===== src/rtl/decrementer_pkg.sv =====
// decrementer_pkg: shared types and constants for the multi-cycle decrementer.
// Used by decrementer4b and decrementer_xb (optional build macro DECREMENTER_SATURATE_EN
// is consumed by decrementer_xb only).
package decrementer_pkg;

  // Width of one borrow-ripple slice; one slice is processed per cycle.
  localparam int NIBBLE_W = 4;

  // Controller states.
  typedef enum logic [1:0] {
    IDLE = 2'd0,
    RUN  = 2'd1,
    DONE = 2'd2
  } state_e;

  // Width of the nibble index register; never below 1 so a single-nibble
  // build still has a legal index vector.
  function automatic int idx_width(input int nib);
    return (nib <= 1) ? 1 : $clog2(nib);
  endfunction

endpackage : decrementer_pkg


===== src/rtl/decrementer4b.sv =====
// decrementer4b: combinational 4-bit borrow slice, d = a - bin.
// Borrow propagates out only when a borrow comes in and the nibble is zero.
module decrementer4b
  import decrementer_pkg::*;
(
  input  logic [NIBBLE_W-1:0] a,
  input  logic                bin,
  output logic [NIBBLE_W-1:0] d,
  output logic                bout
);

  // Slice arithmetic; the subtraction wraps within the nibble.
  always_comb begin
    d    = a - NIBBLE_W'(bin);
    bout = bin & (a == '0);
  end

endmodule : decrementer4b


===== src/rtl/decrementer_xb.sv =====
// decrementer_xb: multi-cycle WIDTH-bit decrementer (out = in - 1).
// Ripples a registered borrow through one nibble per cycle, LSB first, with
// valid/ready handshakes on both sides.
// Build option: define DECREMENTER_SATURATE_EN to clamp a zero operand to a
// zero result (borrow still flagged) instead of wrapping to all-ones.
module decrementer_xb
  import decrementer_pkg::*;
#(
  parameter int WIDTH = 16
) (
  input  logic             clk,
  input  logic             rst_n,
  input  logic             in_valid,
  output logic             in_ready,
  input  logic [WIDTH-1:0] in_data,
  output logic             out_valid,
  input  logic             out_ready,
  output logic [WIDTH-1:0] out_data,
  output logic             out_borrow,
  output logic             out_zero
);

  localparam int NIB = WIDTH / NIBBLE_W;
  localparam int IW  = idx_width(NIB);
  localparam logic [IW-1:0] LAST_IDX = IW'(NIB - 1);

  state_e            state_q, state_d;
  logic [WIDTH-1:0]  work_q,  work_d;
  logic              borrow_q, borrow_d;
  logic [IW-1:0]     idx_q,   idx_d;

  logic [NIBBLE_W-1:0] slice_a;
  logic [NIBBLE_W-1:0] slice_d;
  logic                slice_bout;
  logic                last_nibble;

  // Select the nibble currently being processed.
  always_comb begin
    slice_a     = work_q[NIBBLE_W*int'(idx_q) +: NIBBLE_W];
    last_nibble = (idx_q == LAST_IDX);
  end

  // Single shared slice, time-multiplexed across nibbles by idx_q.
  decrementer4b u_slice (
    .a    (slice_a),
    .bin  (borrow_q),
    .d    (slice_d),
    .bout (slice_bout)
  );

  // State register.
  // NOTE: sequential blocks use non-blocking (<=) so every flop samples the
  // pre-edge value of its inputs, independent of statement order.
  always_ff @(posedge clk or negedge rst_n) begin
    if (!rst_n) begin
      state_q <= IDLE;
    end else begin
      state_q <= state_d;
    end
  end

  // Next-state logic: accept in IDLE, fixed-length run, hold in DONE until taken.
  always_comb begin
    state_d = state_q;
    unique case (state_q)
      IDLE:    if (in_valid)            state_d = RUN;
      RUN:     if (last_nibble)         state_d = DONE;
      DONE:    if (out_ready)           state_d = IDLE;
      default:                          state_d = IDLE;
    endcase
  end

  // Datapath next-state: load operand on accept, replace one nibble per RUN cycle.
  // NOTE: every signal assigned here gets a default first, so no path leaves it
  // unassigned and no latch is inferred.
  always_comb begin
    work_d   = work_q;
    borrow_d = borrow_q;
    idx_d    = idx_q;
    unique case (state_q)
      IDLE: begin
        if (in_valid) begin
          work_d   = in_data;
          borrow_d = 1'b1;
          idx_d    = '0;
        end
      end
      RUN: begin
        work_d[NIBBLE_W*int'(idx_q) +: NIBBLE_W] = slice_d;
        borrow_d = slice_bout;
        if (last_nibble) begin
`ifdef DECREMENTER_SATURATE_EN
          // A borrow out of the top nibble means the operand was zero: clamp.
          if (slice_bout) begin
            work_d = '0;
          end
`endif
        end else begin
          idx_d = idx_q + IW'(1);
        end
      end
      default: ;
    endcase
  end

  // Datapath registers; cleared on reset so a discarded run leaves nothing behind.
  always_ff @(posedge clk or negedge rst_n) begin
    if (!rst_n) begin
      work_q   <= '0;
      borrow_q <= 1'b0;
      idx_q    <= '0;
    end else begin
      work_q   <= work_d;
      borrow_q <= borrow_d;
      idx_q    <= idx_d;
    end
  end

  // Outputs decoded from registered state only; result fields read 0 outside DONE.
  always_comb begin
    in_ready   = (state_q == IDLE);
    out_valid  = (state_q == DONE);
    out_data   = out_valid ? work_q : '0;
    out_borrow = out_valid & borrow_q;
    out_zero   = out_valid & (work_q == '0);
  end

endmodule : decrementer_xb


===== config.mk =====
export PLATFORM = asap7
export DESIGN_NAME = decrementer_xb
export DESIGN_NICKNAME = d
export VERILOG_FILES = /design/src/rtl/decrementer_pkg.sv /design/src/rtl/decrementer4b.sv /design/src/rtl/decrementer_xb.sv
export SDC_FILE = /design/constraint.sdc
export NUM_CORES = 1
export LEC_CHECK = 0
export BUFFER_PORTS_ARGS = -buffer_cell BUFx4_ASAP7_75t_R
export CAP_MARGIN = 20
export CORE_AREA = 1 1 7 7.2
export CORNER = TC
export CTS_BUF_LIST = BUFx2_ASAP7_75t_R
export CTS_CLUSTER_DIAMETER = 30
export CTS_CLUSTER_SIZE = 40
export DETAILED_ROUTE_END_ITERATION = 10
export DIE_AREA = 0 0 8 8.2
export GPL_ROUTABILITY_DRIVEN = 0
export PLACE_DENSITY = 0.87
export SETUP_SLACK_MARGIN = 30.0
export SYNTH_ARGS = -nofsm -noshare
export SYNTH_HDL_FRONTEND = slang
export SYNTH_HIERARCHICAL = 1
export SYNTH_MINIMUM_KEEP_SIZE = 0
export SYNTH_SLANG_ARGS = --single-unit

===== constraint.sdc =====
# times in ps, capacitances in fF
create_clock -name clk -period 895 [get_ports clk]
set_input_delay 44.75 -clock clk [delete_from_list [all_inputs] [get_ports clk]]
set_output_delay 44.75 -clock clk [all_outputs]
set_load 1 [all_outputs]

==> impl_metrics.toml, run 1 <==
[outcome]
status = "finished, final reports clean"

[critical_path]
cp_num_buf_inv = 0
slowest_delay_ps = 136
worstPathCellList = "NAND2x1 -> OA211x2 -> AO21x1 -> OR4x1 -> XNOR2x1 -> OR5x1 -> AOI22x1 -> AOI21x1"
arrival_ps = 442
cp.required_ps = 941
critPathMaxFanout = 22
criticalPathCategory = "reg -> reg"
critPathTopFamily = "flip-flops"
cp-end-kind = "flop"
start_kind = "flop"
cpMaxStageDelayCell = "DFFASRHQNx1"

[sta]
period_minus_slack_ps = 396.4
slew_headroom_pct = 35.04
final-setup-viol-count = 0
drv_slew = 0
worst_pin_slew_ps = 207.9
clock_skew_ps = 4.340
rsz0062_at_grt = "false"
max_freq_mhz = 2523
setup_ws_ps = 498.6
hold_viol_final = 0
tns_ps = 0
timing.final.crit_share_pct = 44.29

[clock_tree]
root_buffer = "BUFx2"
cts-buffers-inserted = 3
h-tree-depth = 1
hold_buffers = 1
tritoncts = "built"
cts_buffer_depth = 2
path_clk_slew_ps = 35
clock_sinks = 21
cts_setup_buffers = 0
insertion_delay_ps = 48
post_cts_resized = 0

[route]
avgViaCountPerCell = 6.984
postRouteAntennaNets = 0
drt-total-wl_um = 491
avgRoutedWirePerCell_um = 1.933
first_iter_violations = 57
dr.pass1.iters = 3
drc = 0
dr_total_vias = 1774

[layout]
area_growth_pct = 27.59
final_area_um2 = 26.56
nNetsFinal = 231
antenna_cells = 0
drive_gt1_share_pct = 33.81
finalNonFillerCells = 254

[placed_design]
dp_hpwl_um = 384.2
port_buffers = 39
placedCellCount = 249
pre_cts_slack_ps = 509.0
place_area_um2 = 26.20

[synthesis]
synth_ff_type = "DFFASRHQNx1"
avgSynthCellArea_um2 = 0.1352
synth-seq-area-share_pct = 38.24
netlist.area_leader.share_pct = 38.24
synthArstFlopShare_pct = 100.0
synthCells = 154
synth_area_um2 = 20.82
synth_area_leaders = "DFFASRHQNx1 38%, AND3x1 7.6%, AO221x1 5.6%, NOR2x1 5.0%, AO21x1 4.6%"
ys_types = 35
yosysTopAreaCell = "DFFASRHQNx1"
yosysMostFrequentCell = "DFFASRHQNx1"
yosys_warnings = 33
synth_common_cells = "21 x DFFASRHQNx1, 18 x AND3x1, 13 x INVx1, 12 x NOR2x1"
ys_ff_latch = 21

[floorplanning]
dieHeight_um = 8.200
start_util_pct = 59.01
num_rows = 22
die_area_um2 = 65.60
ios = 40
core-area_um2 = 35.28
die_w_um = 8

[power]
p_per_area_mw_per_mm2 = 7904
p_leak_nw = 19.58
vdd_drop_max_mv = 2.213

[min_path]
hold_class = "in -> reg"

[grt]
grt_pass1_vias = 1629
globalRouteTotalUtil_pct = 9.565
grt_pass1_wl_um = 811
grt_max_degree = 28
gr-total-overflow = 0

[job]
drv_cap = 0
## logic make-up (layout without fill, tap and decap cells)
kind of cell	Yosys count	count (layout)	share of synthesized area, %
other	1	21	0.2101
and+or+nand+nor	59	59	26.54
DFF	21	21	38.24
buffers and inverters	26	62	7.843
xor gates and xnor gates	3	3	2.381
AOI/OAI and AO/OA	44	44	24.79
## layout by cell type, fill, tap and decap left out, types with 7 or more instances in the layout
cell / count
TIEHIx1: 21
AO32x1: 7
NAND2x1: 11
INVx1: 13
NOR2x1: 12
DFFASRHQNx1: 21
AO21x1: 11
AND3x1: 18
BUFx4: 39
AO221x1: 8
## through the flow
stage | util (%) | power (mW) | hold slack, ps
final | 75.29 | 0.2100 | 5.159
after global routing | 75.29 | 0.2169 | 2.917
after CTS | 75.29 | 0.2085 | 5.263
after detailed placement | 74.26 | 0.1958 | 56.08
after global placement | 74.26 | 0.1932 | 55.36
after floorplan | - | 0.1764 | 23.59
## path summary, 6_finish.rpt
kind	cells after the start	slack (ps)	start	to
worst max-delay path	8	499	idx_q[1]	work_q[11]
worst min-delay path	2	5	out_ready	state_q[1]
worst max register to register	8	499	idx_q[1]	work_q[11]
worst min register to register	1	71	work_q[11]	work_q[11]
max in group asynchronous	2	860	rst_n	state_q[0]
min in group asynchronous	2	11	rst_n	borrow_q
## registers in the layout, summed over array words and instances (netlist names)
name,cells
work_q,16
idx_q,2
borrow_q,1
state_q,2
## layer usage
metal	vias up	track usage, %	wire length, um
M1	647	-	-
M2	951	21.73	166
M3	153	19.65	246
M4	23	2.150	57
M5	0	3.106	20
M6	0	0	0
M7	-	0	0
## cell type report
| type | instances | area (um^2) |
|---|---|---|
| flip-flops and latches | 21 | 7.961 |
| repair buffers | 40 | 4.053 |
| tie cells | 21 | 0.9185 |
| fillers | 195 | 8.719 |
| multi-input cells | 106 | 11.18 |
| well taps | 44 | 1.283 |
| inverters | 18 | 0.8748 |
| clock buffers | 4 | 0.2916 |
## report_power, final
group          leakage [nW]  internal [mW]  switching (mW)  total, mW
Sequential             3.63         0.0480          0.0251     0.0731
Clock                 0.273        0.00457         0.00854     0.0131
Combinational          15.7         0.0627          0.0611      0.124
Total                  19.6          0.115          0.0947      0.210
No activity file was read; power rests on OpenSTA's default activity.
==> run 2, diff against run 1 <==
--- a/config.mk
+++ b/config.mk
@@ -7,15 +7,15 @@
 export LEC_CHECK = 0
 export BUFFER_PORTS_ARGS = -buffer_cell BUFx4_ASAP7_75t_R
 export CAP_MARGIN = 20
-export CORE_AREA = 1 1 7 7.2
+export CORE_AREA = 1 1 7.6 7.8
 export CORNER = TC
 export CTS_BUF_LIST = BUFx2_ASAP7_75t_R
 export CTS_CLUSTER_DIAMETER = 30
 export CTS_CLUSTER_SIZE = 40
 export DETAILED_ROUTE_END_ITERATION = 10
-export DIE_AREA = 0 0 8 8.2
+export DIE_AREA = 0 0 8.6 8.8
 export GPL_ROUTABILITY_DRIVEN = 0
-export PLACE_DENSITY = 0.87
+export PLACE_DENSITY = 0.77
 export SETUP_SLACK_MARGIN = 30.0
 export SYNTH_ARGS = -nofsm -noshare
 export SYNTH_HDL_FRONTEND = slang
==> constraint.sdc (replaced) <==
# times in ps, capacitances in fF
create_clock -name clk -period 340 [get_ports clk]
set_input_delay 17 -clock clk [delete_from_list [all_inputs] [get_ports clk]]
set_output_delay 17 -clock clk [all_outputs]
set_load 1 [all_outputs]
==> run 2 against run 1 <==
  * Combinational power grew to 3.4 times the previous value
  * Cell count rose by 12%
  * Register-to-register slack worse by 470 ps
  * Highest routed layer unchanged
  * Via count is 7.3% higher
==> impl_metrics.toml, run 2 (synthesis results as in run 1) <==
[critical_path]
cpMaxStageDelayCell = "DFFASRHQNx1"
start_kind = "flop"
worstReg2RegStart = "idx_q[1]"
crit_start = "idx_q[1]"
cp.required_ps = 386
arrival_ps = 363
worstPathCellList = "BUFx6f -> NAND2x1 -> OA211x2 -> AO21x2 -> OR4x1 -> XNOR2x1 -> OR5x1 -> AOI22x1 -> AOI21x1"
criticalPathCategory = "reg -> reg"
slowest_delay_ps = 69
cp-end-kind = "flop"
critPathMaxFanout = 7

[placed_design]
port_buffers = 39
dp_hpwl_um = 422.4

[power]
power_frac_comb_pct = 68.4
clkPwrFrac_pct = 5.6
cell_internal_pwr_uw = 350.9
p_per_area_mw_per_mm2 = 21450
p_leak_nw = 22.26
switching_share_pct = 43.50
total_power_uw = 621.1
seqPwrFrac_pct = 26.0
p_switching_uw = 270.2
vdd_drop_max_mv = 4.629

[floorplanning]
ios = 40
dieHeight_um = 8.800
die_area_um2 = 75.68
start_util_pct = 49.17
die_w_um = 8.600
num_rows = 24
core-area_um2 = 42.34

[sta]
tns_ps = 0
worst_pin_slew_ps = 94.81
clock_skew_ps = 5.240
period_minus_slack_ps = 316.0
rsz0062_at_grt = "true"
max_freq_mhz = 3164
drv_slew = 0
final-setup-viol-count = 0
timing.final.crit_share_pct = 92.95
hold_viol_final = 0
slew_headroom_pct = 70.37

[route]
postRouteAntennaNets = 0
avgViaCountPerCell = 6.677
avgRoutedWirePerCell_um = 1.940
dr_total_vias = 1903
drc = 0
dr.pass1.iters = 3
drt-total-wl_um = 553
first_iter_violations = 68

[grt]
grt_max_degree = 24
globalRouteTotalUtil_pct = 9.163
m3_usage_pct = 19.70
gr-usage-m4_pct = 1.984
gr-total-overflow = 0
grt_pass1_vias = 1805
grt_pass1_wl_um = 880
busiest_layer = "M2"
grtUsagem2_pct = 20.43

[layout]
nNetsFinal = 258
mostFrequentLayoutCells = "39 x BUFx4, 21 x DFFASRHQNx1, 21 x TIEHIx1"
final_common_cell = "BUFx4"
antenna_cells = 0
largest_reg_flops = 16
biggestRegsByFlops = "work_q (16), idx_q (2), state_q (2)"
drive_gt1_share_pct = 42.19
top_register = "work_q"
area_growth_pct = 39.08

[clock_tree]
cts_buffer_depth = 2
root_buffer = "BUFx2"
clock_sinks = 21
insertion_delay_ps = 49
cts-buffers-inserted = 3
path_clk_slew_ps = 35
tritoncts = "built"
h-tree-depth = 1

[min_path]
hp-start = "in_valid"
hold_class = "in -> reg"

[outcome]
status = "finished, final reports clean"

[job]
drv_cap = 0
-- run 2: cell count changes in the layout (fill, tap and decap cells not counted) --
cell | previous run | this run
BUFx2 | 5 | 17
BUFx6f | 0 | 1
BUFx3 | 0 | 14
AO21x1 | 11 | 9
AO21x2 | 0 | 2
-- run 2: metal layers --
layer  wire, um  vias up  part of all wire, %
M7            0        -                    0
M6            0        0                    0
M5           15        0                  2.7
M4           59       25                   11
M3          283      175                   51
M2          194     1002                   35
M1            -      701                    -
-- run 2: repair_timing --
| action | in CTS | in global routing |
|---|---|---|
| pin swaps | 3 | 0 |
| hold endpoints to repair | 31 | 0 |
| cloned | 0 | 0 |
| endpoints found under the setup margin | 9 | 4 |
| resized for setup | 2 | 0 |
| setup buffers | 6 | 2 |
| hold buffers | 13 | 0 |
-- run 2: power by group through the flow --
stage / Sequential [mW] / Clock [mW] / Combinational (mW)
2_1_floorplan: 0.160 / 0 / 0.313
3_3_place_gp: 0.164 / 0 / 0.365
3_5_place_dp: 0.166 / 0 / 0.372
4_1_cts: 0.161 / 0.0346 / 0.408
5_1_grt: 0.163 / 0.0368 / 0.438
6_report: 0.161 / 0.0348 / 0.425
-- run 2: through the flow --
| step | hold WS, ps | setup slack, ps | cell area (um^2) | utilization, % | instances |
|---|---|---|---|---|---|
| finish | 6.012 | 23.97 | 28.96 | 68.39 | 285 |
| global route | 4.647 | 19.01 | 28.96 | 68.39 | 285 |
| CTS | 6.096 | 27.52 | 28.78 | 67.98 | 283 |
| detailed placement | 27.71 | 9.748 | 26.99 | 63.74 | 260 |
| global placement | 27.31 | 20.80 | 26.99 | 63.74 | 260 |
| floorplan | -4.163 | 5.438 | 21.94 | - | 174 |
-- run 2: layout make-up --
type,instances,area (um^2)
clock buffer,4,0.2916
fill,244,13.38
inverter,18,0.8748
multi-input combinational,106,11.21
sequential,21,7.961
tap,48,1.400
tie,21,0.9185
timing repair buffer,67,6.299
-- run 2: worst max-delay path, delay by kind of cell (launching register included) --
family | cells | cell delay [ps]
simple gates | 3 | 97
compound gates | 4 | 95
flops | 1 | 69
xor+xnor | 1 | 28
buf+inv | 1 | 25
-- run 2: path summary, 6_finish.rpt --
check                              to  slack, ps  depth (start not counted)
setup reg to reg           work_q[11]         24                          9
setup / recovery           work_q[11]         24                          9
hold / removal               idx_q[1]          6                          3
max in group asynchronous    idx_q[1]        301                          3
min in group asynchronous    borrow_q          7                          3
hold reg to reg            work_q[11]         70                          1
==> run 3, diff against run 2 <==
--- a/config.mk
+++ b/config.mk
@@ -15,7 +15,7 @@
 export DETAILED_ROUTE_END_ITERATION = 10
 export DIE_AREA = 0 0 8.6 8.8
 export GPL_ROUTABILITY_DRIVEN = 0
-export PLACE_DENSITY = 0.77
+export PLACE_DENSITY = 0.89
 export SETUP_SLACK_MARGIN = 30.0
 export SYNTH_ARGS = -nofsm -noshare
 export SYNTH_HDL_FRONTEND = slang
==> run 3 against run 2 <==
  * Via count rose by 3.0%
  * Critical path type unchanged
  * Wire length down 0.18%
  * Hold slack got worse by 0.32 ps
  * Combinational power grew 11%
  * Utilization increased by 2.1 points
  * Flip-flop and latch count is the same
  * Count of clock-buffer cells in the layout unchanged
  * First-iteration DRC count is 12% lower
  * Critical endpoint unchanged
  * Largest power group unchanged
  * Die area is the same
  * Power grew 6.6%
  * Register-to-register slack lost 15 ps
==> impl_metrics.toml, run 3 (synthesis results as in run 1) <==
[outcome]
status = "finished, final reports clean"

[critical_path]
arrival_ps = 374
critPathTopFamily = "simple AND/OR/NAND/NOR gates"
criticalPathCategory = "reg -> reg"
slowest_delay_ps = 77
cpMaxStageDelayCell = "DFFASRHQNx1"
worstPathCellList = "BUFx6f -> NAND2x1 -> OA211x2 -> AO21x2 -> OR4x1 -> XNOR2x1 -> OR5x1 -> AOI22x1 -> AOI21x1"
critPathMaxFanout = 6
start_kind = "flop"
cp.required_ps = 383
cp-end-kind = "flop"
cp_num_buf_inv = 1

[layout]
fin_util_pct = 70.49
final_area_um2 = 29.85
antenna_cells = 0
top_register = "work_q"
nNetsFinal = 265
area_growth_pct = 43.35
mostFrequentLayoutCells = "39 x BUFx4, 21 x DFFASRHQNx1, 21 x TIEHIx1"
biggestRegsByFlops = "work_q (16), idx_q (2), state_q (2)"
drive_gt1_share_pct = 43.85
largest_reg_flops = 16
final_common_cell = "BUFx4"

[power]
p_leak_nw = 23.49
p_per_area_mw_per_mm2 = 22190
switching_share_pct = 41.77
power_frac_comb_pct = 71.0
clkPwrFrac_pct = 5.2
p_switching_uw = 276.6
cell_internal_pwr_uw = 385.6
vdd_drop_max_mv = 5.165
seqPwrFrac_pct = 23.8

[route]
dr_total_vias = 1960
avgRoutedWirePerCell_um = 1.890
dr.pass1.iters = 4
avgViaCountPerCell = 6.712
drc = 0
drt-total-wl_um = 552
first_iter_violations = 60
postRouteAntennaNets = 0

[sta]
clock_skew_ps = 4.167
worst_pin_slew_ps = 92.63
drv_slew = 0
final-setup-viol-count = 0
timing.final.crit_share_pct = 97.50
max_freq_mhz = 3017
slew_headroom_pct = 71.05
setup_ws_ps = 8.490
hold_viol_final = 0
rsz0062_at_grt = "true"
tns_ps = 0
period_minus_slack_ps = 331.5

[clock_tree]
path_clk_slew_ps = 36
clock_sinks = 21
h-tree-depth = 1
root_buffer = "BUFx2"
tritoncts = "built"
cts-buffers-inserted = 3
cts_buffer_depth = 2
insertion_delay_ps = 47

[floorplanning]
die_w_um = 8.600
num_rows = 24
start_util_pct = 49.17
core-area_um2 = 42.34
die_area_um2 = 75.68
dieHeight_um = 8.800
ios = 40

[placed_design]
port_buffers = 39
pre_cts_slack_ps = 14.58
dp_hpwl_um = 390.8
place_area_um2 = 27.05

[job]
drv_cap = 0

[grt]
grt_pass1_wl_um = 849
grt_max_degree = 22
globalRouteTotalUtil_pct = 8.852
grt_pass1_vias = 1789
gr-total-overflow = 0

[min_path]
hold_class = "in -> reg"
run 3: changes by cell type in the layout (fill, tap and decap cells not counted):
cell,change
BUFx3,+1
BUFx6f,+5
BUFx2,+1
run 3: worst min-delay path, cell delays in order:
cell and delay (ps):
BUFx4 21, AND2x4 24, OAI22x1 11
run 3: per-layer routing:
metal / part of all wire [%] / global-route usage (%) / wire length, um
M4: 14 / 2.735 / 77
M3: 48 / 17.81 / 266
M6: 0 / 0 / 0
M2: 35 / 19.88 / 191
M5: 3.1 / 2.471 / 17
M7: 0 / 0 / 0
run 3: area by class of cell:
cell class | instances | area (um^2)
inverter | 18 | 0.8748
fill | 204 | 12.50
sequential | 21 | 7.961
tie | 21 | 0.9185
multi-input combinational | 106 | 11.21
tap | 48 | 1.400
clock buffer | 4 | 0.2916
timing repair buffer | 74 | 7.188
run 3: what timing repair did:
action,CTS,global route
gates cloned,2,0
gates resized for setup,4,2
hold endpoints to repair,31,0
endpoints found under the setup margin,3,11
pin swaps,2,6
setup buffers,11,2
hold buffers,13,0
run 3: path summary, 6_finish.rpt:
| kind | start | to | slack, ps | cells past startpoint |
|---|---|---|---|---|
| max | idx_q[1] | work_q[11] | 8 | 9 |
| min | in_valid | idx_q[1] | 6 | 3 |
| max reg2reg | idx_q[1] | work_q[11] | 8 | 9 |
| min reg2reg | work_q[11] | work_q[11] | 68 | 1 |
| max in group asynchronous | rst_n | work_q[3] | 302 | 3 |
| min in group asynchronous | rst_n | idx_q[1] | 12 | 3 |
run 3: through the flow:
stage                     cells  power, mW  hold WS (ps)
after floorplan             174     0.4734        -4.163
after global placement      260     0.5304         27.97
after detailed placement    260     0.5348         28.19
after CTS                   290     0.6285         5.464
after global routing        292     0.6789         4.060
final                       292     0.6623         5.692
run 3: power by group through the flow:
stage                     clock network [mW]  logic [mW]  registers, mW
final                                 0.0345       0.470          0.158
after global routing                  0.0360       0.484          0.159
after CTS                             0.0343       0.437          0.157
after detailed placement                   0       0.370          0.165
after global placement                     0       0.366          0.165
after floorplan                            0       0.313          0.160
